$ cat config.mk
export PLATFORM = ihp-sg13g2
export DESIGN_NAME = zpu_mem_bridge
export DESIGN_NICKNAME = d
export VERILOG_FILES = /design/src/rtl/zpu_mem_bridge.sv
export SDC_FILE = /design/constraint.sdc
export NUM_CORES = 1
export LEC_CHECK = 0
export BUFFER_PORTS_ARGS = -buffer_cell sg13g2_buf_2
export CAP_MARGIN = 20
export CORE_UTILIZATION = 40
export DETAILED_ROUTE_END_ITERATION = 10
export GPL_TIMING_DRIVEN = 1
export PLACE_DENSITY = 0.78
export SYNTH_ARGS = -nofsm -noshare
export SYNTH_HDL_FRONTEND = slang
export SYNTH_SLANG_ARGS = --single-unit
export TNS_END_PERCENT = 30
$ cat constraint.sdc
create_clock -name clk -period 1.2 [get_ports clk]
set_input_delay 0.24 -clock clk [delete_from_list [all_inputs] [get_ports clk]]
set_output_delay 0.24 -clock clk [all_outputs]
set_load 0.01 [all_outputs]
$ cat src/rtl/zpu_mem_bridge.sv
// Bridges ZPU core memory strobes to a 512x8 synchronous ROM (region 0)
// and a small output I/O register (region 1), one access at a time.
module zpu_mem_bridge #(
  parameter int IO_WIDTH = 5
) (
  input  logic                clk,
  input  logic                reset,
  input  logic                mem_read,
  input  logic                mem_write,
  input  logic [9:0]          mem_addr,
  input  logic [31:0]         mem_data_write,
  output logic [31:0]         mem_data_read,
  output logic                mem_done,
  output logic [8:0]          rom_addr,
  output logic                rom_re,
  input  logic [7:0]          rom_data,
  output logic [IO_WIDTH-1:0] io_out
);

  typedef enum logic [1:0] {
    IDLE   = 2'd0,
    ROM_RD = 2'd1,
    IO_ACC = 2'd2,
    DONE   = 2'd3
  } state_t;

  state_t state, state_nxt;

  logic [2:0]          cnt;
  logic [2:0]          cap_idx;
  logic [6:0]          base_p0;
  logic                op_write_p0;
  logic                op_io_p0;
  logic [IO_WIDTH-1:0] wdata_p0;
  logic [31:0]         io_ext;
  logic                unused_bits;

  // Word byte lanes are big-endian: byte 0 lands in the top lane.
  function automatic logic [31:0] put_byte(input logic [31:0] word,
                                           input logic [1:0]  idx,
                                           input logic [7:0]  b);
    logic [31:0] w;
    w = word;
    case (idx)
      2'd0:    w[31:24] = b;
      2'd1:    w[23:16] = b;
      2'd2:    w[15:8]  = b;
      default: w[7:0]   = b;
    endcase
    return w;
  endfunction

  assign cap_idx     = cnt - 3'd1;
  assign unused_bits = ^{mem_addr[1:0], mem_data_write};

  always_comb begin
    io_ext                 = '0;
    io_ext[IO_WIDTH-1:0]   = io_out;
  end

  always_ff @(posedge clk) begin
    if (reset) state <= IDLE;
    else       state <= state_nxt;
  end

  always_comb begin
    state_nxt = state;
    case (state)
      IDLE: begin
        if (mem_write)                    state_nxt = IO_ACC;
        else if (mem_read && !mem_addr[9]) state_nxt = ROM_RD;
        else if (mem_read)                 state_nxt = IO_ACC;
      end
      ROM_RD:  if (cnt == 3'd4) state_nxt = DONE;
      IO_ACC:  state_nxt = DONE;
      default: state_nxt = IDLE;
    endcase
  end

  always_comb begin
    rom_re   = 1'b0;
    rom_addr = '0;
    mem_done = 1'b0;
    if (state == ROM_RD && !cnt[2]) begin
      rom_re   = 1'b1;
      rom_addr = {base_p0, cnt[1:0]};
    end
    if (state == DONE) mem_done = 1'b1;
  end

  // Request capture stage: latched once in IDLE, held for the whole access.
  always_ff @(posedge clk) begin
    if (state == IDLE) begin
      base_p0     <= mem_addr[8:2];
      op_write_p0 <= mem_write;
      op_io_p0    <= mem_addr[9];
      wdata_p0    <= mem_data_write[IO_WIDTH-1:0];
    end
  end

  always_ff @(posedge clk) begin
    if (reset)                cnt <= '0;
    else if (state == ROM_RD) cnt <= cnt + 3'd1;
    else                      cnt <= '0;
  end

  // Capture stage: ROM bytes arrive one cycle behind their issue slot.
  always_ff @(posedge clk) begin
    if (reset) begin
      mem_data_read <= '0;
      io_out        <= '0;
    end else begin
      if (state == ROM_RD && cnt != 3'd0)
        mem_data_read <= put_byte(mem_data_read, cap_idx[1:0], rom_data);
      if (state == IO_ACC) begin
        if (!op_write_p0)   mem_data_read <= io_ext;
        else if (op_io_p0)  io_out        <= wdata_p0;
      end
    end
  end

endmodule

Yosys cells after proc, flatten, opt, wreduce, memory -nomap -nowiden. Index checks and enable logic that the tools add are counted.

Flip-flop bits (word level): 56. Output and inout port bits: 48.

Bitwise operators: 1. Add/sub/neg operators: 2. Equal/unequal tests: 8. Muxes and demuxes: 15. Reduce and logical (&&, ||, !) cells: 12.

Operator list (number): two-way mux 32 bit (3); two-way mux 8 bit (4); two-way mux 9 bit (1); two-way mux 2 bit (4); == test 2 bit (second input constant) (3); one-hot mux 2 bit (3 select lines) (1); == test 2 x 1 -> 1 bit (second input constant) (2); zero test 2 bit (2); != test 4 bit (second input constant) (1); adder 3 x 1 -> 3 bit (second input constant) (1); == test 3 bit (second input constant) (1); logical AND 1 bit (3); AND reduction 3 bit (1); nonzero test 3 bit (1); OR reduction 3 bit (1); zero test 1 bit (2); two-way mux 1 bit (2); != test 2 bit (second input constant) (1); AND reduction 2 bit (1); OR reduction 2 bit (1); subtractor 2 x 1 -> 2 bit (second input constant) (1); inverter 1 bit (1).

Logic depth before layout (Yosys ltp). Gate-level depths: netlist (run 1).

Depth after elaboration: 7. Gate-level depth with buffers: 5. Depth with buffers taken out: 4.

Worst setup path after synthesis (run 1). Ideal clock, no wire load.

Path kind: reg2reg. From: register state[1]. To: register mem_data_read[24]. Stages on the path, launching flop included: 5. Period minus slack after synthesis: 1008 ps. Path slack: 192 ps. Library setup time: 117 ps. Arrival time: 891 ps. Data required time: 1083 ps. Cells stage by stage: dfrbpq_1 > nand2b_2 > nor3_2 > mux2_1 > and2_1.

Word-level cells in the longest chain between the ends: 5. Elaborated cells between the ends (all ways): 6. Classes of those cells: eq/ne: 2; mux: 3; reduce/logical: 1.

RTL lines: from (decl) (line 27) `state_t state, state_nxt;`; from (signal assigned) (line 63) `else state <= state_nxt;`; == test 2 x 1 -> 1 bit (line 113) `if (state == ROM_RD && cnt != 3'd0)`; logical AND 1 bit (line 113); two-way mux 32 bit (line 113); two-way mux 32 bit (line 116) `if (!op_write_p0) mem_data_read <= io_ext;`; two-way mux 32 bit * (line 115) `if (state == IO_ACC) begin`; to (signal assigned) (line 114) `mem_data_read <= put_byte(mem_data_read, cap_idx[1:0], rom_data);`; to (signal assigned) (line 116); to (decl) (line 12) `output logic [31:0] mem_data_read,`.

Every way passes the cells marked *; elsewhere a longest branch is shown, timed or not. A chain may end at the register's enable or synchronous reset.

Final worst setup path (run 1).
From: register state[1]. To: output port rom_addr[6].

Word-level cells in the longest chain between the ends: 3.

RTL lines: == test 2 x 1 -> 1 bit (line 84) `if (state == ROM_RD && !cnt[2]) begin`; logical AND 1 bit (line 84); two-way mux 9 bit (line 84); to (decl) (line 14) `output logic [8:0] rom_addr,`.

No other way between the ends.

==> metrics.txt, run 1 <==
# TYPE chip_impl_metric gauge
chip_impl_metric{name="clk-insertion-delay-late",unit="ps"} 240
chip_impl_metric{name="synth_simple_gate_area_share",unit="%"} 16.3
chip_impl_metric{name="netlist.area_leader.share",unit="%"} 60.7
chip_impl_metric{name="start_util",unit="%"} 42.0
chip_impl_metric{name="final_hold_vio_count",unit=""} 0
chip_impl_info{name="run_status",value="finished, final reports clean"} 1
chip_impl_metric{name="filler_cell_count",unit=""} 590
chip_impl_metric{name="clock_path_buffers",unit=""} 2
chip_impl_metric{name="dp.final_hpwl",unit="um"} 6740
chip_impl_metric{name="cts_inserted_buffers",unit=""} 9
chip_impl_metric{name="ys_warn_count",unit=""} 1
chip_impl_metric{name="routed-via-count",unit=""} 1772
chip_impl_metric{name="drive_above_1_share",unit="%"} 27.5
chip_impl_metric{name="cellLeakagePower",unit="nW"} 340
chip_impl_metric{name="design.core.area",unit="sq mm"} 0.0108
chip_impl_metric{name="chipWidth",unit="um"} 141
chip_impl_info{name="reg_to_reg_critical_path_endpoint",value="mem_data_read[12]$_SDFF_PP0_"} 1
chip_impl_metric{name="r2r_cells",unit=""} 5
chip_impl_metric{name="nets",unit=""} 409
chip_impl_metric{name="avgRoutedWirePerCell",unit="um"} 24.2
chip_impl_metric{name="tapCellCount",unit=""} 0
chip_impl_metric{name="globalRouteTotalUtil",unit="%"} 6.16
chip_impl_metric{name="fanout_violations",unit=""} 0
chip_impl_metric{name="drt-total-wl",unit="um"} 8560
chip_impl_info{name="grt_setup_unrepaired",value="yes"} 1
chip_impl_metric{name="vdd.ir_drop.worst",unit="uV"} 5630
chip_impl_info{name="min-delay-path-class",value="input port to flip-flop"} 1
chip_impl_metric{name="vias_in_the_first_global_route",unit=""} 2017
chip_impl_metric{name="worst_setup_hold_path_clk_slew",unit="ps"} 50
chip_impl_metric{name="cts-hold-fix-buffers",unit=""} 0
chip_impl_metric{name="drc",unit=""} 0
chip_impl_metric{name="synth.yosys.seq_area_share",unit="%"} 60.7
chip_impl_metric{name="finalWorstPathRequiredPeriod",unit="ps"} 1160
chip_impl_info{name="synthTopCellsByArea",value="sg13g2_dfrbpq_1 61%, sg13g2_mux2_1 16%, sg13g2_and2_1 7.8%, sg13g2_a221oi_1 1.9%, sg13g2_a21oi_1 1.8%"} 1
chip_impl_metric{name="cp.required",unit="ps"} 960
chip_impl_metric{name="worst_pin_slew",unit="ps"} 201
chip_impl_metric{name="setup_viol_count_final",unit=""} 0
chip_impl_metric{name="hold-worst-slack",unit="ps"} 176
chip_impl_metric{name="area.growth.synth_to_final",unit="%"} 28.8
chip_impl_info{name="launch_point_of_the_worst_reg_to_reg_path",value="state[0]$_SDFFE_PP0P_"} 1
chip_impl_metric{name="timing.reg2reg.setup_slack",unit="ps"} 90
chip_impl_metric{name="n_antenna_cell",unit=""} 0
chip_impl_metric{name="grt_overflow_total",unit=""} 0
chip_impl_metric{name="layout.cell_area.non_filler",unit="sq mm"} 0.00582
chip_impl_metric{name="die_area",unit="sq mm"} 0.0200
chip_impl_metric{name="post-route-period-util",unit="%"} 96.9
chip_impl_info{name="cts_root_buf",value="sg13g2_buf_4"} 1
chip_impl_metric{name="port-buffer-count",unit=""} 72
chip_impl_metric{name="path_max_fanout",unit=""} 8
chip_impl_metric{name="ys_ff_latch",unit=""} 56
chip_impl_info{name="dominant_combinational_cell_family_by_area_after_synthesis",value="multiplexers"} 1
chip_impl_metric{name="powerDensity",unit="mW/mm^2"} 644
chip_impl_metric{name="grt_first_pass_wirelength",unit="um"} 13300
chip_impl_info{name="synthDominantAreaCellType",value="sg13g2_dfrbpq_1"} 1
chip_impl_metric{name="fin_worst_skew",unit="ps"} 3.78
chip_impl_info{name="cp-end-kind",value="primary output"} 1
chip_impl_metric{name="initial_antenna_violation_count",unit=""} 0
chip_impl_metric{name="post_synth.cell_area_avg",unit="sq um"} 21.6
chip_impl_metric{name="drt_iter0_drc",unit=""} 141
chip_impl_metric{name="critical_path_arrival",unit="ps"} 920
chip_impl_metric{name="clock.fmax",unit="MHz"} 860
chip_impl_metric{name="pin_count_of_the_biggest_net_entering_global_routing",unit=""} 9
chip_impl_info{name="worst-setup-path-type",value="flip-flop to primary output"} 1
chip_impl_metric{name="boundaryPins",unit=""} 102
chip_impl_metric{name="maxSlewHeadroom",unit="%"} 92.0
chip_impl_metric{name="htree_levels",unit=""} 3
chip_impl_info{name="timing.critical_path.from",value="state[1]$_SDFFE_PP0P_"} 1
chip_impl_info{name="cp-endpoint",value="rom_addr[6]"} 1
chip_impl_metric{name="drt-pass1-iter-count",unit=""} 4
chip_impl_info{name="timing.critical_path.from_type",value="flip-flop"} 1
chip_impl_metric{name="syn_inst",unit=""} 209
chip_impl_metric{name="cap_viol_max_count",unit=""} 0
chip_impl_metric{name="drv_slew",unit=""} 0
chip_impl_metric{name="cts.sink_count",unit=""} 56
chip_impl_info{name="cts_tree",value="built"} 1
chip_impl_metric{name="finalWeightedCongestion",unit=""} 0.523
chip_impl_metric{name="synth_compound_area_share",unit="%"} 3.73
chip_impl_metric{name="synthMuxAreaShare",unit="%"} 16.5
chip_impl_metric{name="route.antenna.remaining_nets",unit=""} 0
chip_impl_metric{name="power",unit="W"} 0.00375
chip_impl_metric{name="place_area",unit="sq mm"} 0.00564
chip_impl_metric{name="via_per_inst",unit=""} 5.02
chip_impl_metric{name="synth_area",unit="sq mm"} 0.00452
chip_impl_metric{name="netlist-cell-type-count",unit=""} 21
chip_impl_metric{name="fp-row-count",unit=""} 27
chip_impl_metric{name="die_height",unit="um"} 141
chip_impl_metric{name="synth_xor_xnor_area_share",unit="%"} 0.321
[layer usage]
metal	vias to the layer above	wire length [um]	global-route usage, %
Metal4	0	130	0
Metal2	759	4580	15.0
Metal1	988	-	-
Metal5	-	0	0
Metal3	25	3850	10.2
[placed cells by master (no fill, tap or decap)]
master           netlist  final
sg13g2_buf_2           3     76
sg13g2_tiehi           1     56
sg13g2_dfrbpq_1       56     54
sg13g2_mux2_1         41     41
sg13g2_and2_1         39     39
sg13g2_buf_1           7     11
sg13g2_buf_4           0     10
sg13g2_a21oi_1         9      9
sg13g2_nand2_1         8      8
sg13g2_nor3_1          8      7
sg13g2_nor2b_1         8      7
sg13g2_a221oi_1        6      6
sg13g2_inv_1           5      5
sg13g2_nand2b_1        5      5
sg13g2_nor2_2          2      3
sg13g2_and3_1          3      3
sg13g2_nor3_2          1      2
sg13g2_nand3_1         2      2
sg13g2_buf_8           0      2
sg13g2_dfrbpq_2        0      2
sg13g2_nand2b_2        1      1
sg13g2_nor2b_2         0      1
sg13g2_nand3b_1        1      1
sg13g2_xor2_1          1      1
sg13g2_nor2_1          2      1
[area by class of cell]
class                      instances  area (sq um)  area share [%]
timing repair buffer              90           831            14.3
inverter                           5          27.2           0.467
clock buffer                       9           131            2.24
sequential                        56          2750            47.2
multi-input combinational        137          1680            28.9
tie                               56           406            6.98
[per-stage QoR]
step	std cells	TNS (ps)	setup WS, ps	util, %
final	353	0	37.7	54.0
after global routing	353	-466	-63.9	54.0
after CTS	353	0	12.0	53.9
after detailed placement	341	0	48.8	52.3
after global placement	341	0	87.2	52.3
after floorplan	264	0	192	-
[registers in the layout, summed over array words and instances, names as in the netlist]
signal,cells
wdata_p0,5
base_p0,7
mem_data_read,32
state,2
op_io_p0,1
io_out,5
op_write_p0,1
cnt,3
[worst max-delay path, stage by stage, from the launching register on]
cell and delay (ps):
sg13g2_dfrbpq_2 210, sg13g2_nand2b_2 120, sg13g2_nor2_2 90, sg13g2_buf_8 100
sg13g2_and2_1 90, sg13g2_buf_2 80
[how the worst min path moves through the flow]
| stage | from | endpoint | slack, ps | cells after the start |
|---|---|---|---|---|
| final | reset | cnt[1]$_SDFF_PP0_ | 180 | 2 |
| after global routing | reset | cnt[1]$_SDFF_PP0_ | 160 | 2 |
| after CTS | reset | cnt[1]$_SDFF_PP0_ | 170 | 2 |
| after detailed placement | wdata_p0[2]$_DFFE_PP_ | io_out[2]$_SDFFE_PP0P_ | 290 | 2 |
| after global placement | wdata_p0[2]$_DFFE_PP_ | io_out[2]$_SDFFE_PP0P_ | 280 | 2 |
| after floorplan | wdata_p0[0]$_DFFE_PP_ | io_out[0]$_SDFFE_PP0P_ | 270 | 2 |
[cells in the mapped netlist, drive strengths merged]
master	number
dfrbpq	56
mux2	41
and2	39
buf	10
a21oi	9
nor3	9
nand2	8
nor2b	8
a221oi	6
nand2b	6
inv	5
nor2	4
and3	3
nand3	2
nand3b	1
tiehi	1
xor2	1
[cell families (layout without fill, tap and decap cells)]
family                 Yosys count  in the layout
AO/OA/AOI/OAI                   15             15
XOR/XNOR                         1              1
buffers and inverters           15            104
flip-flops                      56             56
multiplexers                    41             41
other                            1             56
AND/OR/NAND/NOR                 80             80
[where the power goes]
part,switching (W),total (W),internal [W]
logic,0.000166,0.000360,0.000194
registers,0.0000496,0.00273,0.00268
clock network,0.000381,0.000658,0.000277
total,0.000597,0.00375,0.00315
[what timing repair did]
| item | CTS | global route |
|---|---|---|
| pin swaps | 1 | 1 |
| setup endpoints to repair | 9 | 10 |
| setup buffers | 3 | 0 |
| resized for setup | 6 | 2 |
| gates cloned | 0 | 0 |
No activity file was read; power rests on OpenSTA's default activity.
==> run 2, diff against run 1 <==
clock period = 1.1 ns   (was 1.2 ns; I/O delays follow)
==> run 2 against run 1 <==
Critical endpoint unchanged. Cell area up 1.2%. Flip-flop and latch count stayed put. Hold slack lost 1.2 ps. Highest routed layer is now Metal5. The flow now finishes with violations (negative setup slack). Largest power group unchanged. Critical path depth is the same. Global-route usage is 0.14 points lower. Combinational power rose by 13%. Cell count rose by 1.4%. Worst setup slack worse by 59 ps. First-iteration DRC count is 43% lower.
==> metrics.txt, run 2 (synthesized netlist as in run 1, its figures left out) <==
# TYPE chip_impl_metric gauge
chip_impl_metric{name="initial_antenna_violation_count",unit=""} 0
chip_impl_metric{name="fin_worst_skew",unit="ps"} 4.91
chip_impl_metric{name="die_height",unit="um"} 141
chip_impl_metric{name="setup_total_negative_slack",unit="ps"} -141
chip_impl_metric{name="drive_above_1_share",unit="%"} 27.1
chip_impl_metric{name="finalWorstPathRequiredPeriod",unit="ps"} 1120
chip_impl_metric{name="largest_reg_flops",unit=""} 32
chip_impl_metric{name="clock_path_buffers",unit=""} 2
chip_impl_metric{name="area.growth.synth_to_final",unit="%"} 30.3
chip_impl_info{name="worst-setup-path-type",value="flip-flop to primary output"} 1
chip_impl_metric{name="r2r_cells",unit=""} 6
chip_impl_info{name="timing.critical_path.from",value="state[1]$_SDFFE_PP0P_"} 1
chip_impl_metric{name="dp.final_hpwl",unit="um"} 6730
chip_impl_metric{name="drc",unit=""} 0
chip_impl_metric{name="cap_viol_max_count",unit=""} 0
chip_impl_metric{name="fp-row-count",unit=""} 27
chip_impl_metric{name="pin_count_of_the_biggest_net_entering_global_routing",unit=""} 9
chip_impl_info{name="largestRegisters",value="mem_data_read: 32 flops, base_p0: 7 flops"} 1
chip_impl_metric{name="post-route-period-util",unit="%"} 102
chip_impl_metric{name="chipWidth",unit="um"} 141
chip_impl_info{name="cts_root_buf",value="sg13g2_buf_4"} 1
chip_impl_metric{name="avgRoutedWirePerCell",unit="um"} 23.6
chip_impl_metric{name="path_max_fanout",unit=""} 8
chip_impl_metric{name="clock.fmax",unit="MHz"} 892
chip_impl_metric{name="vias_in_the_first_global_route",unit=""} 1921
chip_impl_metric{name="grt_first_pass_wirelength",unit="um"} 13100
chip_impl_metric{name="vdd.ir_drop.worst",unit="uV"} 5410
chip_impl_metric{name="setup_viol_count_final",unit=""} 8
chip_impl_metric{name="drt_iter0_drc",unit=""} 80
chip_impl_metric{name="minimum_setup_slack_after_placement",unit="ps"} 2.09
chip_impl_metric{name="cts_inserted_buffers",unit=""} 9
chip_impl_metric{name="seq_area",unit="sq mm"} 0.00275
chip_impl_info{name="max_flop_register",value="mem_data_read"} 1
chip_impl_info{name="layout.cells.most_common",value="sg13g2_buf_2"} 1
chip_impl_metric{name="critical_path_arrival",unit="ps"} 900
chip_impl_metric{name="drv_slew",unit=""} 0
chip_impl_metric{name="drt-pass1-iter-count",unit=""} 4
chip_impl_metric{name="via_per_inst",unit=""} 4.95
chip_impl_metric{name="die_area",unit="sq mm"} 0.0200
chip_impl_info{name="cp-end-kind",value="primary output"} 1
chip_impl_info{name="most-common-layout-cells",value="74 x sg13g2_buf_2, 56 x sg13g2_tiehi, 55 x sg13g2_dfrbpq_1"} 1
chip_impl_metric{name="layout.core_utilization",unit="%"} 54.7
chip_impl_info{name="grt_setup_unrepaired",value="yes"} 1
chip_impl_metric{name="grt_overflow_total",unit=""} 0
chip_impl_metric{name="cp.required",unit="ps"} 880
chip_impl_metric{name="route.antenna.remaining_nets",unit=""} 0
chip_impl_metric{name="tapCellCount",unit=""} 0
chip_impl_info{name="violations_in_the_final_reports",value="negative setup slack"} 1
chip_impl_metric{name="hold-worst-slack",unit="ps"} 175
chip_impl_metric{name="timing.reg2reg.setup_slack",unit="ps"} 10
chip_impl_info{name="launch_point_of_the_worst_reg_to_reg_path",value="state[1]$_SDFFE_PP0P_"} 1
chip_impl_metric{name="multi_input_comb_area",unit="sq mm"} 0.00168
chip_impl_metric{name="fanout_violations",unit=""} 0
chip_impl_metric{name="cts.sink_count",unit=""} 56
chip_impl_info{name="cp-endpoint",value="rom_addr[6]"} 1
chip_impl_metric{name="clk-insertion-delay-late",unit="ps"} 230
chip_impl_metric{name="finalWeightedCongestion",unit=""} 0.522
chip_impl_info{name="min-delay-path-class",value="input port to flip-flop"} 1
chip_impl_metric{name="routed-via-count",unit=""} 1773
chip_impl_metric{name="powerDensity",unit="mW/mm^2"} 694
chip_impl_metric{name="port-buffer-count",unit=""} 72
chip_impl_metric{name="worst_pin_slew",unit="ps"} 162
chip_impl_metric{name="globalRouteTotalUtil",unit="%"} 6.02
chip_impl_info{name="run_status",value="finished, violations left"} 1
chip_impl_metric{name="worst_setup_hold_path_clk_slew",unit="ps"} 50
chip_impl_info{name="cts_tree",value="built"} 1
chip_impl_metric{name="cellLeakagePower",unit="nW"} 338
chip_impl_metric{name="nets",unit=""} 414
chip_impl_info{name="timing.critical_path.from_type",value="flip-flop"} 1
chip_impl_metric{name="n_antenna_cell",unit=""} 0
chip_impl_metric{name="final_hold_vio_count",unit=""} 0
chip_impl_info{name="reg_to_reg_critical_path_endpoint",value="mem_data_read[21]$_SDFF_PP0_"} 1
chip_impl_metric{name="boundaryPins",unit=""} 102
chip_impl_metric{name="drt-total-wl",unit="um"} 8450
chip_impl_metric{name="layout_setup_ws",unit="ps"} -21.7
chip_impl_metric{name="htree_levels",unit=""} 3
chip_impl_metric{name="start_util",unit="%"} 42.0
chip_impl_metric{name="filler_cell_count",unit=""} 592
chip_impl_metric{name="design.core.area",unit="sq mm"} 0.0108
chip_impl_metric{name="maxSlewHeadroom",unit="%"} 93.5
-- run 2: changes by cell type in the layout (fill, tap and decap cells not counted) --
cell,change
sg13g2_buf_1,+4
sg13g2_buf_2,-2
sg13g2_buf_4,+1
sg13g2_buf_8,+2
sg13g2_dfrbpq_1,+1
sg13g2_dfrbpq_2,-1
-- run 2: layer usage --
layer	up-vias	wire, um	track usage (%)
Metal4	5	156	0.210
Metal1	1001	-	-
Metal3	22	3810	9.39
Metal5	-	31	0
Metal2	745	4450	15.2
-- run 2: layout make-up --
| type | count | share of cell area [%] |
|---|---|---|
| Clock buffer | 9 | 2.22 |
| Inverter | 5 | 0.462 |
| Timing Repair Buffer | 95 | 15.3 |
| Tie cell | 56 | 6.90 |
| Multi-Input combinational cell | 137 | 28.5 |
| Sequential cell | 56 | 46.6 |
-- run 2: worst min path at each step --
| stage | endpoint | start | depth (start not counted) | slack, ps |
|---|---|---|---|---|
| after floorplan | io_out[0]$_SDFFE_PP0P_ | wdata_p0[0]$_DFFE_PP_ | 2 | 270 |
| after global placement | io_out[0]$_SDFFE_PP0P_ | wdata_p0[0]$_DFFE_PP_ | 2 | 280 |
| after detailed placement | io_out[3]$_SDFFE_PP0P_ | wdata_p0[3]$_DFFE_PP_ | 2 | 290 |
| after CTS | wdata_p0[2]$_DFFE_PP_ | mem_data_write[2] | 2 | 160 |
| after global routing | base_p0[5]$_DFFE_PP_ | mem_addr[7] | 2 | 150 |
| final | cnt[0]$_SDFF_PP0_ | reset | 2 | 170 |
-- run 2: worst max-delay path, cell delays in order, from the launching register on --
cell	delay [ps]
sg13g2_dfrbpq_2	190
sg13g2_nand2b_2	110
sg13g2_nor2_2	100
sg13g2_buf_8	100
sg13g2_and2_1	80
sg13g2_buf_2	80
-- run 2: report_power, final --
part / internal (W) / switching [W]
Clock: 0.000302 / 0.000403
Sequential: 0.00292 / 0.0000523
Combinational: 0.000221 / 0.000186
-- run 2: stage by stage --
step                instance area, sq um  cells  power [W]
CTS                                 5880    357    0.00411
floorplan                           4920    264    0.00324
global route                        5890    358    0.00424
global placement                    5690    344    0.00339
detailed placement                  5690    344    0.00340
finish                              5890    358    0.00409
-- run 2: repair_timing --
action	in CTS	in global routing
resized for setup	7	2
hold buffers	0	0
setup endpoints to repair	13	39
hold endpoints to repair	0	0
setup buffers	4	1
pin swaps	0	1
gates cloned	0	0
